<file path="src/rtl/hazard_ctrl_pkg.sv">
// Shared definitions for the pipeline hazard controller: FSM encoding and
// default parameter values.
package hazard_ctrl_pkg;

  typedef enum logic [1:0] {
    StRun     = 2'd0,
    StMemWait = 2'd1,
    StErr     = 2'd2
  } state_e;

  localparam int unsigned MemTimeoutDef = 64;
  localparam int unsigned CntWDef       = 16;
  localparam int unsigned RegIdxW       = 5;

endpackage

</file>
<file path="src/rtl/hazard_ctrl_sat_counter.sv">
// Saturating up-counter: counts enabled cycles and sticks at all-ones.
module sat_counter #(
  parameter int unsigned Width = 16
) (
  input  logic             clk_i,
  input  logic             rst_ni,
  input  logic             en_i,
  output logic [Width-1:0] cnt_o
);

  logic [Width-1:0] cnt_d, cnt_q;

  always_comb begin
    cnt_d = cnt_q;
    if (en_i && (cnt_q != '1)) begin
      cnt_d = cnt_q + 1'b1;
    end
  end

  always_ff @(posedge clk_i or negedge rst_ni) begin
    if (!rst_ni) begin
      cnt_q <= '0;
    end else begin
      cnt_q <= cnt_d;
    end
  end

  assign cnt_o = cnt_q;

endmodule

</file>
<file path="src/rtl/hazard_ctrl.sv">
// Pipeline hazard controller: load-use stalls, branch flushes and data-memory
// wait handling with a timeout that parks the pipeline in a sticky error state.
module hazard_ctrl
  import hazard_ctrl_pkg::*;
#(
  parameter int unsigned MEM_TIMEOUT = MemTimeoutDef,
  parameter int unsigned CNT_W       = CntWDef
) (
  input  logic               clk,
  input  logic               rst_n,
  input  logic               IDEX_MemRead_i,
  input  logic [RegIdxW-1:0] IDEX_Rd_i,
  input  logic [RegIdxW-1:0] IFID_Rs1_i,
  input  logic [RegIdxW-1:0] IFID_Rs2_i,
  input  logic               Branch_taken_i,
  input  logic               mem_req_i,
  input  logic               mem_ready_i,
  output logic               PC_write_o,
  output logic               IF_stall_o,
  output logic               IF_flush_o,
  output logic               IDEX_flush_o,
  output logic               stall_all_o,
  output logic [1:0]         state_o,
  output logic               err_o,
  output logic [CNT_W-1:0]   stall_cnt_o,
  output logic [CNT_W-1:0]   flush_cnt_o
);

  localparam int unsigned WaitW = (MEM_TIMEOUT < 1) ? 1 : $clog2(MEM_TIMEOUT + 1);

  state_e           state_d, state_q;
  logic [WaitW-1:0] wait_d, wait_q;
  logic             err_d, err_q;
  logic             load_use, mem_wait;

  assign load_use = IDEX_MemRead_i && (IDEX_Rd_i != '0) &&
                    ((IDEX_Rd_i == IFID_Rs1_i) || (IDEX_Rd_i == IFID_Rs2_i));
  assign mem_wait = mem_req_i && !mem_ready_i;

  always_comb begin
    state_d      = state_q;
    wait_d       = wait_q;
    err_d        = err_q;
    PC_write_o   = 1'b1;
    IF_stall_o   = 1'b0;
    IF_flush_o   = 1'b0;
    IDEX_flush_o = 1'b0;
    stall_all_o  = 1'b0;

    unique case (state_q)
      StRun: begin
        if (mem_wait) begin
          PC_write_o  = 1'b0;
          IF_stall_o  = 1'b1;
          stall_all_o = 1'b1;
          state_d     = StMemWait;
          wait_d      = '0;
        end else if (load_use) begin
          PC_write_o   = 1'b0;
          IF_stall_o   = 1'b1;
          IDEX_flush_o = 1'b1;
        end else if (Branch_taken_i) begin
          IF_flush_o = 1'b1;
        end
      end
      StMemWait: begin
        // The completing cycle is still frozen; RUN resumes on the next edge.
        PC_write_o  = 1'b0;
        IF_stall_o  = 1'b1;
        stall_all_o = 1'b1;
        if (mem_ready_i) begin
          state_d = StRun;
        end else if (32'(wait_q) + 32'd1 >= MEM_TIMEOUT) begin
          state_d = StErr;
          err_d   = 1'b1;
        end else begin
          wait_d = wait_q + 1'b1;
        end
      end
      StErr: begin
        PC_write_o  = 1'b0;
        IF_stall_o  = 1'b1;
        stall_all_o = 1'b1;
      end
      default: begin
        state_d = StRun;
      end
    endcase

    // Reset drives a bubble into both front-end registers and holds the PC.
    if (!rst_n) begin
      PC_write_o   = 1'b0;
      IF_stall_o   = 1'b0;
      IF_flush_o   = 1'b1;
      IDEX_flush_o = 1'b1;
      stall_all_o  = 1'b0;
    end
  end

  always_ff @(posedge clk or negedge rst_n) begin
    if (!rst_n) begin
      state_q <= StRun;
      wait_q  <= '0;
      err_q   <= 1'b0;
    end else begin
      state_q <= state_d;
      wait_q  <= wait_d;
      err_q   <= err_d;
    end
  end

  assign state_o = state_q;
  assign err_o   = err_q;

  sat_counter #(
    .Width (CNT_W)
  ) u_stall_cnt (
    .clk_i  (clk),
    .rst_ni (rst_n),
    .en_i   (IF_stall_o),
    .cnt_o  (stall_cnt_o)
  );

  sat_counter #(
    .Width (CNT_W)
  ) u_flush_cnt (
    .clk_i  (clk),
    .rst_ni (rst_n),
    .en_i   (IF_flush_o),
    .cnt_o  (flush_cnt_o)
  );

endmodule

</file>
<file path="config.mk">
export PLATFORM = ihp-sg13g2
export DESIGN_NAME = hazard_ctrl
export DESIGN_NICKNAME = d
export VERILOG_FILES = /design/src/rtl/hazard_ctrl_pkg.sv /design/src/rtl/hazard_ctrl_sat_counter.sv /design/src/rtl/hazard_ctrl.sv
export SDC_FILE = /design/constraint.sdc
export NUM_CORES = 1
export LEC_CHECK = 0
export BUFFER_PORTS_ARGS = -buffer_cell sg13g2_buf_2
export CORE_ASPECT_RATIO = 1.75
export CORE_UTILIZATION = 46
export CTS_CLUSTER_SIZE = 5
export DETAILED_ROUTE_END_ITERATION = 8
export GPL_ROUTABILITY_DRIVEN = 0
export PLACE_DENSITY = 0.73
export RECOVER_POWER = 100
export SLEW_MARGIN = 20
export SYNTH_ARGS = -nofsm -noshare
export SYNTH_HDL_FRONTEND = slang
export SYNTH_SLANG_ARGS = --single-unit
</file>
<file path="constraint.sdc">
create_clock -name clk -period 1.39 [get_ports clk]
set_input_delay 0.278 -clock clk [delete_from_list [all_inputs] [get_ports clk]]
set_output_delay 0.278 -clock clk [all_outputs]
set_load 0.02 [all_outputs]
</file>
==> results of run 1 <==
## repair_timing
action	in CTS	in global routing
pin swaps	4	10
setup buffers	2	8
endpoints found under the setup margin	3	20
resized for setup	1	14
## power by group through the flow
stage	combinational (W)	clock, W	sequential [W]
2_1_floorplan	0.000207	0	0.00214
3_3_place_gp	0.000656	0	0.00200
3_5_place_dp	0.000673	0	0.00201
4_1_cts	0.000678	0.000536	0.00199
5_1_grt	0.000753	0.000584	0.00201
6_report	0.000694	0.000524	0.00199
## worst reg2reg max path, stage by stage (launching register included)
cell,delay (ns)
dfrbpq_2,0.20
nand4_1,0.18
nor4_2,0.23
inv_1,0.06
a221oi_1,0.20
buf_8,0.13
buf_16,0.07
nor3_1,0.04
xor2_1,0.10
## Yosys cell counts (3+ instances only)
cell type   n  area (um2)
xor2_1     16       232.2
nor3_1     11       99.79
dfrbpq_1   42        2058
mux2_1      4       72.58
nand3b_1    4       50.80
and3_1      4       50.80
nand2b_1    7       63.50
and2_1     12       108.9
a21oi_1     7       63.50
o21ai_1    15       136.1
xnor2_1    20       290.3
nor2_1     16       116.1
nand4_1    22       239.5
nand2_1    11       79.83
nor4_1      3       32.66
buf_1       7       50.80
inv_1      15       81.65
nand3_1     5       45.36
nor2b_1     3       27.22
## cells by family after synthesis
family / after synthesis / share of synthesized area [%]
XOR/XNOR: 36 / 13.04
AO/OA/AOI/OAI: 27 / 6.517
multiplexers: 4 / 1.811
buffers and inverters: 23 / 3.531
AND/OR/NAND/NOR: 101 / 23.77
flip-flops: 42 / 51.34
## state kept, by name (all words and copies together) (netlist names)
name and flops:
err_o 1, u_flush_cnt.cnt_o 16, wait_q 7, u_stall_cnt.cnt_o 16
state_o 2
## metrics by stage
stage               power (W)  cells  hold WS, ns
finish               0.003208    351       0.2770
global route         0.003348    351       0.2955
CTS                  0.003201    343       0.2619
detailed placement   0.002681    326       0.2723
global placement     0.002657    326       0.2641
floorplan            0.002347    233       0.2544
## layout make-up
type | count | share of cell area [%]
timing repair buffer | 111 | 19.68
multi-input combinational | 168 | 35.95
inverter | 15 | 1.567
clock buffer | 9 | 2.508
clock inverter | 6 | 0.6270
sequential | 42 | 39.67
## final timing paths
kind	cells past startpoint	endpoint	slack, ns
max	8	IF_flush_o	0.03
min	1	wait_q[6]$_DFFE_PN0P_	0.28
max reg2reg	8	u_flush_cnt.cnt_o[5]$_DFFE_PN0P_	0.05
min reg2reg	1	wait_q[6]$_DFFE_PN0P_	0.28
max in group asynchronous	4	u_stall_cnt.cnt_o[6]$_DFFE_PN0P_	0.37
min in group asynchronous	1	u_stall_cnt.cnt_o[0]$_DFFE_PN0P_	0.33
## layer usage
layer   up-vias  global-route usage (%)  share of wire, %
Metal5        -                       0                 0
Metal2      858                   20.56                63
Metal4        0                       0               1.4
Metal3       14                   8.032                35
Metal1     1067                       -                 -
==> metrics.txt, run 1 <==
outcome=completed; Seq/Total Area, Yosys=51.34%; DR WL Metal4=108 um; clock power share=16.3%; Post-DRT Antenna Nets=0; Clk Latency, worst-skew pair=0.23 ns; filler instances=484; Num CTS Buffers=9; most frequent cells in the layout=61 x buf_2, 46 x buf_1, 37 x dfrbpq_1; worst setup margin=0.03291 ns; register area=2067 um2; DRC=0; Crit Path Max Fanout=3; PD cells=615.9 nW/um2; Metal2 Wirelength=5064 um; Layout area overhead=29.97%; wire per inst=22.75 um; Ports=61; CP arrival=1.08 ns; starting density of the core=47.28%; #FFs+latches synth=42; Die Y=158.5 um; Worst path max stage delay=0.12 ns; final count of negative-setup-slack endpoints=0; Clock Skew=0.007192 ns; DRT iter0 DRCs=107; RSZ-0062 raised after global routing=yes; Sw Pwr=0.0007462 W; critical setup path kind=in -> out; Post-Syn Instances=233; number of distinct library cells after synthesis=25; Row Count=32; Via-to-Cell Ratio=5.524; diode count=0; TNS Setup=0 ns; delay-heaviest family, CP=buffers and inverters; vias in the first global route=1,868; Syn Nets=254; WP buf/inv=3; synth warn=1; CTS max path bufs=2; DP Area=4870 um2; Fin. Hold Viols=0; Reg power frac=62.0%; first-pass GRT wire length=12,280 um; chip width=105.6 um; Nets=368; area of the die=16,730 um2; GR Overflow Total=0; worst rel slew slack=90.94%; share of layout cells above drive strength 1=25.36%; All-Layer GR Usage=6.827%; Most used DFF post-synth=dfrbpq_1; CTS tree=built; CP Launch Type=input port; MaxCap Viol Count=0; CP cell instances=buf_2 -> xor2_1 -> nor3_2 -> a22oi_1 -> buf_2 -> o21ai_1 -> nand2_1 -> buf_2; worst endpoint required time=1.11 ns; First-pass DRT Iterations=4; dpl hpwl=6372 um; largest net degree at the start of global routing=9; Sw Share=23.26%; slowest CP cell=o21ai_1; fin crit period=1.357 ns; Max Slew Vio Count=0; final worst path period share=97.63%; Gate power share=21.6%; # Taps=0; hold path startpoint=wait_q[6]$_DFFE_PN0P_; core box area=8477 um2; Multi-input gate area=1872 um2; Synth Cell Area=4008 um2; hold buffers post-CTS=0; Vias=1,939; most common cell after layout, fill and taps aside=buf_2; routed wl Metal3=2813 um; max-fanout violation count=0; CTS Root Cell=buf_4; clock-pin slew on the worst setup and hold paths=0.04 ns; syn_area_per_cell=17.20 um2; # port buffers=60; FF-to-FF Start=u_flush_cnt.cnt_o[4]$_DFFE_PN0P_; FMAX=0.7369 GHz; Worst Hold Class=reg -> reg; leakage=227.5 nW; total wire length=7986 um; Worst setup EP type=output port; Worst Tran Pin Value=0.2271 ns; worst vdd ir=5.026 mV; Sinks on Clock Net=42; htree depth=3; Final Instance Area=5209 um2; pre-CTS setup slack=-0.1173 ns; internal power=0.002462 W; Util after Layout=61.45%; Most Frequent Cell on Critical Path=buf_2; initial antenna violation count=0; Worst setup startpoint=IDEX_Rd_i[1]
Note: power is estimated with default switching activity, not from simulation.
==> run 2: changes to the inputs <==
--- a/config.mk
+++ b/config.mk
@@ -11,9 +11,10 @@
 export CTS_CLUSTER_SIZE = 5
 export DETAILED_ROUTE_END_ITERATION = 8
 export GPL_ROUTABILITY_DRIVEN = 0
-export PLACE_DENSITY = 0.73
+export PLACE_DENSITY = 0.74
 export RECOVER_POWER = 100
 export SLEW_MARGIN = 20
 export SYNTH_ARGS = -nofsm -noshare
 export SYNTH_HDL_FRONTEND = slang
+export SYNTH_HIERARCHICAL = 1
 export SYNTH_SLANG_ARGS = --single-unit
==> constraint.sdc (replaced) <==
create_clock -name clk -period 1.39 [get_ports clk]
set_input_delay 0.139 -clock clk [delete_from_list [all_inputs] [get_ports clk]]
set_output_delay 0.139 -clock clk [all_outputs]
set_load 0.02 [all_outputs]
==> metrics.txt, run 2 <==
outcome=finished with violations; failing checks=negative setup slack; first-pass GRT wire length=11,820 um (-3.8%); syn_area_per_cell=17.75 um2 (+3.2%); Worst setup EP type=flop; GR Overflow Total=0 (unchanged); Post-DRT Antenna Nets=0 (unchanged); Seq/Total Area, Yosys=53.67% (+2.3 points); worst rel slew slack=86.60% (-4.3 points); TNS Setup=-0.01619 ns (-0.01619 ns); synth warn=5 (+4); final worst path period share=101.1% (+3.5 points); Crit Path Max Fanout=4 (+1); register area=2059 um2 (-0.35%); Most used DFF post-synth=dfrbpq_1; reg2reg setup slack=-0.01 ns (-0.06 ns); CP Launch Type=input port; # Taps=0 (unchanged); CTS Root Cell=buf_4; Row Count=31 (-3.1%); Multi-input gate area=1769 um2 (-5.5%); Fin. Hold Viols=0 (unchanged); Final Instance Area=4824 um2 (-7.4%); slowest CP cell=and4_2; Worst Tran Pin Value=0.3360 ns (+0.1089 ns); Die Y=155.8 um (-1.7%); delay-heaviest family, CP=simple AND/OR/NAND/NOR gates; Power Total=0.003001 W (-6.5%); Synth Cell Area=3834 um2 (-4.3%); Hold WS=0.1924 ns (-0.08459 ns); DRC=0 (unchanged); area leader, netlist=dfrbpq_1; WP buf/inv=4 (+1); Max Slew Vio Count=0 (unchanged); Clk Latency, worst-skew pair=0.23 ns (about the same); Num CTS Buffers=9 (unchanged); FMAX=0.7116 GHz (-3.4%); RSZ-0062 raised after global routing=yes; initial antenna violation count=0 (unchanged); Worst path max stage delay=0.21 ns (+0.09 ns); First-pass DRT Iterations=4 (unchanged); worst setup margin=-0.01524 ns (-0.04815 ns); Syn Nets=237 (-6.7%); Layout Cells excl Fill=322 (-8.3%); CP cell instances=buf_2 -> or4_1 -> o21ai_1 -> o21ai_1 -> buf_2 -> o21ai_1 -> and4_2 -> buf_2 -> buf_8 -> and3_2 -> and2_1 -> a21oi_2; dpl hpwl=5750 um (-9.8%); MaxCap Viol Count=0 (unchanged); leakage=220.8 nW (-2.9%); Post-Place Cells=301 (-7.7%); Sinks on Clock Net=42 (unchanged); wire per inst=22.69 um (-0.28%); Vias=1,870 (-3.6%); CP arrival=1.51 ns (+0.43 ns); Via-to-Cell Ratio=5.807 (+5.1%); Layout area overhead=25.84%; fin crit period=1.405 ns (+0.04815 ns); Clock Skew=0.003235 ns (-0.003956 ns); final count of negative-setup-slack endpoints=2 (+2); commonest cells in the netlist=42 x dfrbpq_1, 27 x nor2_1, 21 x a21oi_1; All-Layer GR Usage=6.665% (-0.16 points); starting density of the core=47.67% (+0.38 points); DRT iter0 DRCs=116 (+8.4%); worst vdd ir=4.139 mV (-18%); PD cells=622.0 nW/um2 (+0.99%); hold buffers post-CTS=0 (unchanged); #FFs+latches synth=42 (unchanged); htree depth=3 (unchanged); Nets=339 (-7.9%); clock-pin slew on the worst setup and hold paths=0.04 ns (about the same); share of layout cells above drive strength 1=20.19% (-5.2 points); Ports=61 (unchanged); number of distinct library cells after synthesis=24 (-4.0%); chip width=104.0 um (-1.5%); area of the die=16,200 um2 (-3.2%); filler instances=454 (-6.2%); diode count=0 (unchanged); most common cell after layout, fill and taps aside=buf_1; # port buffers=60 (unchanged); largest net degree at the start of global routing=9 (unchanged); total wire length=7306 um (-8.5%); DP Area=4551 um2 (-6.6%); max-fanout violation count=0 (unchanged); synth top area cells=dfrbpq_1 54%, xor2_1 6.1%, nor2_1 5.1%; vias in the first global route=1,931 (+3.4%); worst endpoint required time=1.50 ns (+0.39 ns); CTS max path bufs=2 (unchanged); CTS tree=built; top-count cell post-synth=dfrbpq_1; most frequent cells in the layout=62 x buf_1, 41 x dfrbpq_1, 27 x buf_2; critical setup path kind=in -> reg; top cell type's share of synthesized area=53.67% (+2.3 points); Post-Syn Instances=216 (-7.3%); Worst Hold Class=in -> reg; core box area=8043 um2 (-5.1%)
run 2: cell type report:
type                    count  share of cell area (%)
clock buffers               9                   2.708
repair buffers             93                   16.36
clock inverters             6                  0.6769
flip-flops and latches     42                   42.69
inverters                   8                  0.9026
multi-input cells         164                   36.67
run 2: worst register-to-register path, stage by stage (launching register included):
cell and delay [ns]:
dfrbpq_2 0.19, nor3_2 0.11, o21ai_1 0.08, buf_2 0.09
o21ai_1 0.12, and4_2 0.21, buf_2 0.09, buf_8 0.07
and3_2 0.16, and2_1 0.11, a21oi_2 0.05
run 2: per-layer routing:
layer	vias up	track usage, %	routed length [um]
Metal2	836	18.24	4284
Metal1	1009	-	-
Metal5	-	0	0
Metal3	25	9.541	2949
Metal4	0	0	73
run 2: path summary, 6_finish.rpt:
check	cells past startpoint	to	from
min in group asynchronous	2	state_o[0]$_DFFE_PN0P_	rst_n
worst max-delay path	12	u_flush_cnt/cnt_o[5]$_DFFE_PN0P_	IDEX_Rd_i[0]
worst min register to register	1	err_o$_DFFE_PN0P_	err_o$_DFFE_PN0P_
worst max register to register	10	u_flush_cnt/cnt_o[5]$_DFFE_PN0P_	state_o[0]$_DFFE_PN0P_
max in group asynchronous	4	u_flush_cnt/cnt_o[13]$_DFFE_PN0P_	rst_n
worst min-delay path	3	state_o[0]$_DFFE_PN0P_	mem_ready_i
run 2: kinds of logic after synthesis:
group / Yosys count / synth area share, %
flops: 42 / 53.67
xor+xnor: 16 / 6.058
buf+inv: 10 / 1.893
mux: 4 / 1.893
compound gates: 42 / 10.84
simple gates: 102 / 25.65
run 2: what timing repair did:
item | 4_1_cts | 5_1_grt
pin swaps | 2 | 8
setup buffers | 1 | 5
endpoints found under the setup margin | 3 | 21
resized for setup | 1 | 24
run 2: report_power, final:
| part | internal, W | switching [W] |
|---|---|---|
| logic | 0.000204 | 0.000285 |
| clock network | 0.000251 | 0.000270 |
| registers | 0.00186 | 0.000127 |
run 2: stage by stage:
stage	setup WS (ns)	utilization (%)
after floorplan	-0.2613	-
after global placement	-0.2584	56.58
after global routing	-0.08240	59.98
after CTS	0.001209	58.79
final	-0.01524	59.98
after detailed placement	-0.2560	56.58
==> run 3: changes to the inputs <==
--- a/config.mk
+++ b/config.mk
@@ -11,7 +11,7 @@
 export CTS_CLUSTER_SIZE = 5
 export DETAILED_ROUTE_END_ITERATION = 8
 export GPL_ROUTABILITY_DRIVEN = 0
-export PLACE_DENSITY = 0.74
+export PLACE_DENSITY = 0.71
 export RECOVER_POWER = 100
 export SLEW_MARGIN = 20
 export SYNTH_ARGS = -nofsm -noshare
==> constraint.sdc (replaced) <==
create_clock -name clk -period 1.6 [get_ports clk]
set_input_delay 0.16 -clock clk [delete_from_list [all_inputs] [get_ports clk]]
set_output_delay 0.16 -clock clk [all_outputs]
set_load 0.02 [all_outputs]
==> metrics.txt, run 3 (synthesized netlist as in run 2, its figures left out) <==
CTS tree=built; CP Launch Type=input port; # port buffers=60 (unchanged); vias in the first global route=1,855 (-3.9%); max-fanout violation count=0 (unchanged); DRC=0 (unchanged); Sw Share=22.73% (about the same); Hold WS=0.1780 ns (-0.01441 ns); internal power=0.001984 W (-14%); GR Overflow Total=0 (unchanged); leakage=231.0 nW (+4.6%); core box area=8043 um2 (unchanged); CTS Root Cell=buf_4; diode count=0 (unchanged); Util after Layout=56.94% (-3.0 points); WP buf/inv=1 (-3); initial antenna violation count=0 (unchanged); delay-heaviest family, CP=simple AND/OR/NAND/NOR gates; Hold Path Stages=2 (-1); First-pass DRT Iterations=4 (unchanged); worst vdd ir=3.189 mV (-23%); hold buffers post-CTS=0 (unchanged); DP Area=4507 um2 (-0.96%); Metal3 usage=9.428% (-0.11 points); dpl hpwl=5861 um (+1.9%); Metal4 Use GR=0% (unchanged); DRT iter0 DRCs=95 (-18%); CTS max path bufs=2 (unchanged); reg2reg setup slack=0.14 ns (+0.15 ns); Vias=1,799 (-3.8%); Worst path max stage delay=0.23 ns (+0.02 ns); Top Usage Layer GRT=Metal2; Nets=328 (-3.2%); post-cts sizing count=0 (-1); fin crit period=1.482 ns; starting density of the core=47.67% (unchanged); Post-DRT Antenna Nets=0 (unchanged); CP arrival=1.58 ns (+0.07 ns); Sw Pwr=0.0005836 W (-14%); Via-to-Cell Ratio=5.785 (-0.39%); Worst setup EP type=flop; total wire length=7359 um (+0.73%); Reg power frac=67.4% (+1.0 points); Ports=61 (unchanged); Crit Path Max Fanout=6 (+2); Most Frequent Cell on Critical Path=xor2_1; Power Total=0.002568 W (-14%); worst rel slew slack=74.28% (-12 points); share of layout cells above drive strength 1=9.968% (-10 points); MaxCap Viol Count=0 (unchanged); All-Layer GR Usage=6.710% (+0.045 points); slowest CP cell=and4_2; RSZ-0062 raised after global routing=no; Die Y=155.8 um (unchanged); most common cell after layout, fill and taps aside=buf_1; htree depth=3 (unchanged); worst endpoint required time=1.70 ns (+0.20 ns); clock-pin slew on the worst setup and hold paths=0.04 ns (about the same); largest net degree at the start of global routing=9 (unchanged); Clock Skew=0.004955 ns (+0.001720 ns); PD cells=560.7 nW/um2 (-9.8%); Final Instance Area=4580 um2 (-5.1%); hold path startpoint=mem_ready_i; final worst path period share=92.60%; Layout area overhead=19.45%; filler instances=482 (+6.2%); worst r2r path cells=8 (-2); CP cell instances=buf_2 -> xor2_1 -> nor3_1 -> a22oi_1 -> o21ai_1 -> nor2b_1 -> and4_2 -> and2_1 -> and4_1 -> xor2_1; Gate power share=15.0% (-1.3 points); Sinks on Clock Net=42 (unchanged); FF-to-FF Start=state_o[1]$_DFFE_PN0P_; first-pass GRT wire length=11,850 um (+0.30%); Worst Hold Class=in -> reg; Row Count=31 (unchanged); final count of negative-setup-slack endpoints=0 (-2); Num CTS Buffers=9 (unchanged); Worst Tran Pin Value=0.6449 ns (+0.3089 ns); Max Slew Vio Count=0 (unchanged); Clk Latency, worst-skew pair=0.23 ns (about the same); chip width=104.0 um (unchanged); FMAX=0.6749 GHz; outcome=completed; critical setup path kind=in -> reg; wire per inst=23.66 um (+4.3%); area of the die=16,200 um2 (unchanged); R2R Path End=u_flush_cnt/cnt_o[14]$_DFFE_PN0P_; Metal2 usage in global routing=18.60% (+0.36 points); clock power share=17.5% (about the same); Worst Hold End=state_o[0]$_DFFE_PN0P_; Fin. Hold Viols=0 (unchanged); most frequent cells in the layout=63 x buf_1, 42 x dfrbpq_1, 27 x nor2_1; # Taps=0 (unchanged)
[run 3: cell types whose count changed in the layout (fill, tap and decap cells not counted), sizes merged]
cell and delta:
buf -11
[run 3: final cells by class]
type                            instances  area [um2]  area share, %
Inverter                                8       43.55         0.9509
Timing Repair Buffer                   82       629.6          13.75
Multi-Input combinational cell        164        1686          36.81
Clock inverter                          6       32.66         0.7132
Sequential cell                        42        2058          44.93
Clock buffer                            9       130.6          2.853
[run 3: worst max path at each step]
stage	start	end	slack [ns]	cells after the start
6_report	IDEX_Rd_i[1]	u_stall_cnt/cnt_o[9]$_DFFE_PN0P_	0.12	10
5_1_grt	state_o[1]$_DFFE_PN0P_	u_flush_cnt/cnt_o[10]$_DFFE_PN0P_	0.03	9
4_1_cts	IDEX_Rd_i[1]	u_stall_cnt/cnt_o[5]$_DFFE_PN0P_	0.1	11
3_5_place_dp	IDEX_Rd_i[1]	u_stall_cnt/cnt_o[5]$_DFFE_PN0P_	-0.15	11
3_3_place_gp	IDEX_Rd_i[1]	u_stall_cnt/cnt_o[14]$_DFFE_PN0P_	-0.14	10
2_1_floorplan	IDEX_Rd_i[3]	u_flush_cnt/cnt_o[14]$_DFFE_PN0P_	-0.07	8
[run 3: metrics by stage]
stage	TNS, ns	instances	worst slack (ns)
after floorplan	-0.1717	216	-0.07232
after CTS	0	310	0.09882
final	0	311	0.1184
after global placement	-1.253	295	-0.1364
after global routing	0	311	0.03182
after detailed placement	-1.338	295	-0.1457
[run 3: worst register-to-register path, delay by kind of cell (launching register included)]
kind | cells | stage delay, ns
AOI/OAI and AO/OA | 2 | 0.23
buffers and inverters | 1 | 0.10
DFF | 1 | 0.18
muxes | 1 | 0.18
and+or+nand+nor | 4 | 0.64
[run 3: repair_timing]
item                       in CTS  in global routing
hold endpoints to repair        0                  0
setup buffers                   0                  1
setup endpoints to repair       0                  1
[run 3: per-layer routing]
metal | routed length (um) | vias to the layer above
Metal5 | 0 | -
Metal4 | 32 | 0
Metal3 | 2964 | 12
Metal2 | 4362 | 806
Metal1 | - | 981
[run 3: power groups by stage]
stage | Sequential [W] | Combinational [W] | Clock [W]
final | 0.00173 | 0.000386 | 0.000450
after global routing | 0.00175 | 0.000432 | 0.000508
after CTS | 0.00173 | 0.000431 | 0.000460
after detailed placement | 0.00175 | 0.000431 | 0
after global placement | 0.00175 | 0.000420 | 0
after floorplan | 0.00181 | 0.000130 | 0
